===== config.mk =====
export PLATFORM = asap7
export DESIGN_NAME = lrck_rate_detector
export DESIGN_NICKNAME = d
export VERILOG_FILES = /design/src/rtl/lrck_rate_detector_pkg.sv /design/src/rtl/lrck_edge_sync.sv /design/src/rtl/lrck_rate_detector.sv
export SDC_FILE = /design/constraint.sdc
export NUM_CORES = 1
export LEC_CHECK = 0
export ABC_CLOCK_PERIOD_IN_PS = 320
export BUFFER_PORTS_ARGS = -buffer_cell BUFx2_ASAP7_75t_R
export CAP_MARGIN = 25
export CORE_MARGIN = 1.5
export CORE_UTILIZATION = 30
export CORNER = TC
export DETAILED_ROUTE_END_ITERATION = 7
export SLEW_MARGIN = 5
export SYNTH_ARGS = -nofsm -noshare
export SYNTH_HDL_FRONTEND = slang
export SYNTH_SLANG_ARGS = --single-unit

===== constraint.sdc =====
# times in ps, capacitances in fF
create_clock -name i_clk -period 320 [get_ports i_clk]
set_clock_uncertainty 15 [all_clocks]
set_input_delay 16 -clock i_clk [delete_from_list [all_inputs] [get_ports i_clk]]
set_output_delay 16 -clock i_clk [all_outputs]
set_load 2 [all_outputs]

===== src/rtl/lrck_rate_detector_pkg.sv =====
// Shared types and constant tables for the LRCK sample-rate detector.
// Rate classes are ordered by ascending fs, so nominal periods descend with the index.
package lrck_rate_detector_pkg;

  typedef enum logic [1:0] {
    BR_X1 = 2'd0,
    BR_X2 = 2'd1,
    BR_X4 = 2'd2,
    BR_X8 = 2'd3
  } bitrate_t;

  typedef struct packed {
    logic     valid;
    logic     fam;
    bitrate_t mult;
  } rate_class_t;

  localparam logic [1:0] DET_IDLE    = 2'd0;
  localparam logic [1:0] DET_ARMED   = 2'd1;
  localparam logic [1:0] DET_MEASURE = 2'd2;
  localparam logic [1:0] DET_LOCKED  = 2'd3;

  localparam int RATE_HZ [8] = '{44100, 48000, 88200, 96000, 176400, 192000, 352800, 384000};

  function automatic logic [31:0] win_lo(input int idx, input int clk_hz, input int tol);
    return 32'((clk_hz / RATE_HZ[idx[2:0]]) * (1000 - tol) / 1000);
  endfunction

  function automatic logic [31:0] win_hi(input int idx, input int clk_hz, input int tol);
    return 32'((clk_hz / RATE_HZ[idx[2:0]]) * (1000 + tol) / 1000);
  endfunction

  // Odd indices are the 48k family; index pairs map to x1, x2, x4, x8.
  function automatic rate_class_t classify(input logic [31:0] p, input int clk_hz, input int tol);
    rate_class_t c;
    c = '{valid: 1'b0, fam: 1'b0, mult: BR_X1};
    for (int i = 0; i < 8; i++) begin
      if (p >= win_lo(i, clk_hz, tol) && p <= win_hi(i, clk_hz, tol)) begin
        c.valid = 1'b1;
        c.fam   = i[0];
        c.mult  = bitrate_t'(i[2:1]);
      end
    end
    return c;
  endfunction

endpackage


===== src/rtl/lrck_edge_sync.sv =====
// Two-flop synchroniser for the asynchronous LRCK plus a rising-edge strobe.
// Strobe is high for one clk, two clk after the pin rises; no backpressure.
module lrck_edge_sync (
  input  logic i_clk,
  input  logic i_reset,
  input  logic i_lrck,
  output logic o_edge
);

  logic r_s1;
  logic r_s2;
  logic r_s3;

  always_ff @(posedge i_clk) begin
    if (i_reset) begin
      r_s1 <= 1'b0;
      r_s2 <= 1'b0;
      r_s3 <= 1'b0;
    end else begin
      r_s1 <= i_lrck;
      r_s2 <= r_s1;
      r_s3 <= r_s2;
    end
  end

  assign o_edge = r_s2 & ~r_s3;

endmodule


===== src/rtl/lrck_rate_detector.sv =====
// Measures the LRCK period, classifies it into family/multiple and qualifies it with lock hysteresis.
// A lrck pin edge reaches the lock outputs 2 sync + 3 clk later; no backpressure.
module lrck_rate_detector
  import lrck_rate_detector_pkg::*;
#(
  parameter int CLK_HZ      = 50_000_000,
  parameter int TOL_PPT     = 20,
  parameter int LOCK_CNT    = 4,
  parameter int TIMEOUT_CYC = 4096,
  parameter int CW          = 16
) (
  input  logic          i_clk,
  input  logic          i_reset,
  input  logic          i_lrck,
  output logic          o_locked,
  output bitrate_t      o_bitrate,
  output logic          o_fam_48,
  output logic [CW-1:0] o_period,
  output logic          o_rate_change
);

  localparam int MW = $clog2(LOCK_CNT + 1);

  // Adjacent windows must leave a gap, otherwise a period could hit two classes.
  for (genvar g = 0; g < 7; g++) begin : g_win_chk
    if (win_lo(g, CLK_HZ, TOL_PPT) <= win_hi(g + 1, CLK_HZ, TOL_PPT)) begin : g_overlap
      $error("lrck_rate_detector: class windows %0d and %0d overlap", g, g + 1);
    end
  end

  logic          w_edge;
  logic          w_timeout;
  logic          w_edge_acc;
  logic          w_same;
  logic [MW-1:0] w_match_nxt;
  logic [MW-1:0] w_miss_nxt;

  logic [CW-1:0] r_cnt;
  logic [CW-1:0] r_period;
  logic          r_edge_d1;
  logic          r_edge_d2;
  rate_class_t   r_class;
  logic [1:0]    r_state;
  logic [MW-1:0] r_match;
  logic [MW-1:0] r_miss;
  rate_class_t   r_cand;
  logic          r_locked;
  bitrate_t      r_bitrate;
  logic          r_fam;
  logic          r_rate_change;

  lrck_edge_sync u_sync (
    .i_clk   (i_clk),
    .i_reset (i_reset),
    .i_lrck  (i_lrck),
    .o_edge  (w_edge)
  );

  // Timeout fires on the cycle that carries cnt to TIMEOUT_CYC and swallows a coincident edge.
  assign w_timeout  = (r_state != DET_IDLE) && (r_cnt == CW'(TIMEOUT_CYC - 1));
  assign w_edge_acc = w_edge & ~w_timeout;

  always_comb begin
    w_same      = r_class.valid && (r_class == r_cand);
    w_match_nxt = '0;
    if (r_class.valid) begin
      w_match_nxt = w_same ? (r_match + MW'(1)) : MW'(1);
    end
    w_miss_nxt = w_same ? '0 : (r_miss + MW'(1));
  end

  always_ff @(posedge i_clk) begin
    if (i_reset) begin
      r_cnt     <= '0;
      r_period  <= '0;
      r_edge_d1 <= 1'b0;
      r_edge_d2 <= 1'b0;
      r_class   <= '0;
    end else begin
      if (w_edge_acc) begin
        r_cnt <= CW'(1);
        if (r_state != DET_IDLE) begin
          r_period <= r_cnt;
        end
      end else if (r_cnt != '1) begin
        r_cnt <= r_cnt + CW'(1);
      end
      r_edge_d1 <= w_edge_acc;
      r_edge_d2 <= r_edge_d1;
      r_class   <= classify(32'(r_period), CLK_HZ, TOL_PPT);
    end
  end

  always_ff @(posedge i_clk) begin
    if (i_reset) begin
      r_state       <= DET_IDLE;
      r_match       <= '0;
      r_miss        <= '0;
      r_cand        <= '0;
      r_locked      <= 1'b0;
      r_bitrate     <= BR_X1;
      r_fam         <= 1'b0;
      r_rate_change <= 1'b0;
    end else begin
      r_rate_change <= 1'b0;
      if (w_timeout) begin
        r_state  <= DET_IDLE;
        r_locked <= 1'b0;
        r_match  <= '0;
        r_miss   <= '0;
      end else if (r_edge_d2) begin
        case (r_state)
          DET_IDLE: r_state <= DET_ARMED;
          DET_ARMED, DET_MEASURE: begin
            r_match <= w_match_nxt;
            if (r_class.valid) begin
              r_cand <= r_class;
            end
            if (w_match_nxt == MW'(LOCK_CNT)) begin
              r_state       <= DET_LOCKED;
              r_locked      <= 1'b1;
              r_bitrate     <= r_class.mult;
              r_fam         <= r_class.fam;
              r_rate_change <= 1'b1;
              r_miss        <= '0;
            end else begin
              r_state <= DET_MEASURE;
            end
          end
          DET_LOCKED: begin
            // Outputs deliberately keep the last locked class after losing lock.
            if (w_miss_nxt == MW'(LOCK_CNT)) begin
              r_state  <= DET_MEASURE;
              r_locked <= 1'b0;
              r_match  <= '0;
              r_miss   <= '0;
            end else begin
              r_miss <= w_miss_nxt;
            end
          end
          default: r_state <= DET_IDLE;
        endcase
      end
    end
  end

  assign o_locked      = r_locked;
  assign o_bitrate     = r_bitrate;
  assign o_fam_48      = r_fam;
  assign o_period      = r_period;
  assign o_rate_change = r_rate_change;

endmodule

Yosys cells after proc, flatten, opt, wreduce, memory -nomap -nowiden
Cells that the tools add are included.

word-level totals
  register bits = 58
  input port bits = 3
  output and inout port bits = 21
  word-level logic and storage cells = 106

cells by class
  $add $sub $neg = 3
  magnitude comparators = 16
  eq/ne operators = 10
  muxes and demuxes = 25
  bitwise gates (word level) = 6
  reduce and logical (&&, ||, !) cells = 25

operators with widths
  kind                                                   count
  >= comparator 16 x 10 -> 1 bit, second input constant  2
  >= comparator 16 x 8 -> 1 bit, second input constant   2
  >= comparator 16 x 9 -> 1 bit, second input constant   2
  <= comparator 16 x 10 -> 1 bit, second input constant  2
  <= comparator 16 x 11 -> 1 bit, second input constant  2
  <= comparator 16 x 8 -> 1 bit, second input constant   2
  <= comparator 16 x 9 -> 1 bit, second input constant   2
  two-way mux 4 bit                                      8
  two-way mux 3 bit                                      6
  adder 16 x 1 -> 16 bit, second input constant          1
  == test 16 x 12 -> 1 bit, second input constant        1
  >= comparator 16 x 11 -> 1 bit, second input constant  1
  >= comparator 16 x 7 -> 1 bit, second input constant   1
  inequality test 16 bit, second input constant          1
  one-hot mux 3 bit (2 select lines)                     2
  AND reduction 4 bit                                    3
  logical AND 1 bit                                      10
  adder 3 x 1 -> 3 bit, second input constant            2
  == test 3 bit, second input constant                   2
  two-way mux 1 bit                                      6
  one-hot mux 2 bit (3 select lines)                     1
  AND reduction 3 bit                                    2
  nonzero test 2 bit                                     3
  OR reduction 2 bit                                     3
  other kinds (11)                                       18

Logic depth before layout (Yosys ltp)
  word-level depth = 10
  gate-level depth with buffers = 8
  mapped depth without buffers = 6

By module
Synthesis repeated with hierarchy kept, for this count alone.

unflattened totals
  cell total of the unflattened synthesis = 327
  area, all modules = 42.005 µm²

modules (own cells, without submodules)
  module              instances  cells an instance  area an instance (µm²)  seq. area each (µm²)
  lrck_rate_detector  1          318                40.562                  16.038
  lrck_edge_sync      1          9                  1.443                   0.875

Worst setup path before layout
OpenSTA, ideal clock, no wires.

  kind = register to register
  start point = reg r_cnt[1]
  end point = reg r_period[10], in the netlist o_period[10]
  library setup time = 20.1 ps
  data arrival time = 290.0 ps
  required time = 284.9 ps
  slack = -5.1 ps
  stages on the path, launching flop included = 8
  path through = DFFHQNx1 OR5x1 OR3x1 OA211x2 BUFx6f NAND2x2 BUFx6f OA211x2

between the ends
  cells in the longest elaborated chain, start to end = 5

RTL lines
  element                               RTL line                  RTL
  start: declaration                    lrck_rate_detector.sv:38  logic [CW-1:0] r_cnt;
  start signal: assignment              lrck_rate_detector.sv:86  r_cnt <= r_cnt + CW'(1);
  == test 16 x 12 -> 1 bit              lrck_rate_detector.sv:60  assign w_timeout = (r_state != DET_IDLE) && (r_cnt == CW'(TIMEOUT_CYC - 1));
  logical AND 1 bit                     lrck_rate_detector.sv:60
  inverter 1 bit (no source line)       n/a
  AND 1 bit                             lrck_rate_detector.sv:61  assign w_edge_acc = w_edge & ~w_timeout;
  AND reduction 2 bit (no source line)  n/a
  end signal: assignment                lrck_rate_detector.sv:83  r_period <= r_cnt;
  end: declaration                      lrck_rate_detector.sv:39  logic [CW-1:0] r_period;

No other way between the ends.
A chain may end at the register's enable or synchronous reset.

Final worst setup path
  start point = reg r_cnt[0]
  end point = reg r_period[7], in the netlist o_period[7]

Same word-level chain as after synthesis.

==> out/metrics.csv <==
metric;value;unit
hp-class;input port to flip-flop;
place_inst;458;
crit_type;flip-flop to flip-flop;
p_leak;0.0527;uW
synth-compound-area-share;0.224;
dieArea;224;um2
avgSynthCellArea;0.125;um2
status;completed;
wl_per_cell;1.75;um
p_int;314;uW
drcViolationCount;0;
slew_headroom;0.483;
final_util;0.361;
cellPowerDensity;8080;mW/mm2
start_util;0.311;
num_antenna_cells;0;
crit_fanout;12;
root_buffer;BUFx4;
startpoint_type;flip-flop;
rows;43;
synthesis.instances;345;
htree_num_levels;3;
ys_ff_latch;58;
worstHoldPathCells;4;
slew_viol_final;0;
clock_path_buffers;2;
hpwl;627;um
synth_nets;348;
wl_m3;424;um
switchingPower;89.2;uW
synth_area;43.1;um2
setup_viol;0;
drive_gt1_frac;0.393;
hold_viol_final;0;
seqPwrFrac;0.540;
regArea;16.9;um2
nFillCells;677;
synth_adder_area_share;0;
fmax;3.24;GHz
firstDrtPassIters;3;
power.total;404;uW
routed.top_layer;M5;
min_period;309;ps
required;360;ps
maxCapViolations;0;
synthXorXnorAreaFrac;0.0261;
core-area;139;um2
final_common_cell;DFFHQNx1;
setup.worst_path.end_class;flip-flop;
grt_overflow_total;0;
p_comb_frac;0.050;
path_clk_slew;21;ps
synth-simple-area-share;0.261;
cp_data_arrival_time;349;ps
grt_pass1_vias;2904;
tns;0;ps
tightest_slew;166;ps
drt_wl_total;840;um
seq_area_frac_synth;0.393;
grt_max_degree;30;
nets;394;
die_x;15.0;um
grt_pass1_wl;1.37;mm
vdd_ir_drop_max;2.45;mV
multiInputGateArea;22.0;um2
io_pins;24;
area_growth;16.0;%
cts_buffers;9;
rsz0062_at_grt;false;
vias_per_cell;6.53;
final.period_utilization;0.965;
wl_m2;345;um
ys_types;32;
switching_share;0.221;
synth_comb_area_leader;simple AND/OR/NAND/NOR gates;
cts.sinks;58;
vias;3132;
final_cell_mix;58 x DFFHQNx1, 50 x INVx1, 32 x AO21x1, 31 x OA211x2, 30 x BUFx3;
grt_usage;0.0468;
m4_length;42;um
port_buffers;23;
antenna_left;0;
clkPwrFrac;0.410;
die_h;15.0;um
first_iter_violations;114;
r2r_cells;6;
cts_tree;built;
yosys_warnings;1;
gp_congestion;0.526;
stdcell_count;480;
worstSkewPairLatency;61;ps
layout make-up:
class	instances	area share
Timing Repair Buffer	58	0.0934
Clock inverter	1	0.00146
Multi-Input combinational cell	214	0.441
Sequential cell	58	0.339
Clock buffer	13	0.0312
Inverter	50	0.0438
Tap cell	86	0.0502
logic make-up after synthesis:
group           Yosys count
compound gates           90
xor+xnor                  7
buf+inv                  73
flops                    58
simple gates            117
critical path: stages (launching register included):
cell and delay [ps]:
DFFHQNx1 55, OR5x1 57, OR3x1 35, OA211x2 44, BUFx3 33, AO21x1 25, OA211x2 35
metrics by stage:
step	setup WS [ps]	hold slack [ps]	area [um2]
global route	3.64	6.23	50.0
detailed placement	3.76	24.2	47.7
finish	11.3	7.83	50.0
CTS	2.13	5.83	49.7
floorplan	-3.95	7.05	43.1
global placement	7.47	23.9	47.7
state kept, by name, summed over array words and instances, names as in the netlist, 2 cells and up:
name / flops
r_miss: 3
r_state: 2
r_match: 3
r_cand: 4
o_bitrate: 2
r_cnt: 16
r_class: 4
o_period: 16
synth_stat cells, drive strengths merged:
| cell type | count | area, um2 |
|---|---|---|
| AND2 | 13 | 1.14 |
| AND3 | 20 | 1.97 |
| AND4 | 6 | 0.612 |
| AND5 | 5 | 0.583 |
| AO21 | 32 | 2.80 |
| AO32 | 4 | 0.467 |
| AO33 | 1 | 0.146 |
| AOI21 | 3 | 0.350 |
| AOI221 | 1 | 0.204 |
| BUF | 23 | 1.92 |
| DFFHQN | 58 | 16.9 |
| INV | 50 | 2.19 |
| NAND2 | 23 | 2.07 |
| NOR2 | 19 | 1.78 |
| NOR3 | 2 | 0.321 |
| OA21 | 11 | 1.12 |
| OA211 | 31 | 3.62 |
| OA31 | 1 | 0.219 |
| OAI21 | 5 | 0.583 |
| OAI22 | 1 | 0.146 |
| OR2 | 7 | 0.612 |
| OR3 | 10 | 0.875 |
| OR4 | 7 | 0.714 |
| OR5 | 5 | 0.583 |
| XNOR2 | 4 | 0.642 |
| XOR2 | 3 | 0.481 |
per-layer routing:
metal / track usage / vias to the layer above
M2: 0.102 / 1699
M5: 0.0177 / 0
M6: 0 / 0
M7: 0 / -
M3: 0.0948 / 124
M1: - / 1279
M4: 0.0129 / 30
what timing repair did:
| action | CTS | global route |
|---|---|---|
| setup endpoints to repair | 1 | 14 |
| hold endpoints to repair | 7 | 0 |
| gates resized for setup | 1 | 0 |
| pin swaps | 0 | 2 |
| setup buffers | 0 | 3 |
| hold buffers | 5 | 0 |
final timing paths:
check | start | end | slack (ps)
worst min register to register | r_edge_d1 | r_edge_d2 | 31
worst max register to register | r_cnt[0] | o_period[7] | 11
worst min-delay path | i_reset | r_miss[2] | 8
worst max-delay path | r_cnt[0] | o_period[7] | 11
power by group through the flow:
stage / registers, uW / logic [uW] / clock network, uW
2_1_floorplan: 227 / 16.2 / 0
3_3_place_gp: 226 / 19.0 / 0
3_5_place_dp: 226 / 19.1 / 0
4_1_cts: 218 / 20.3 / 168
5_1_grt: 218 / 21.4 / 175
6_report: 218 / 20.3 / 165
Power figures use the tool's default switching activity.
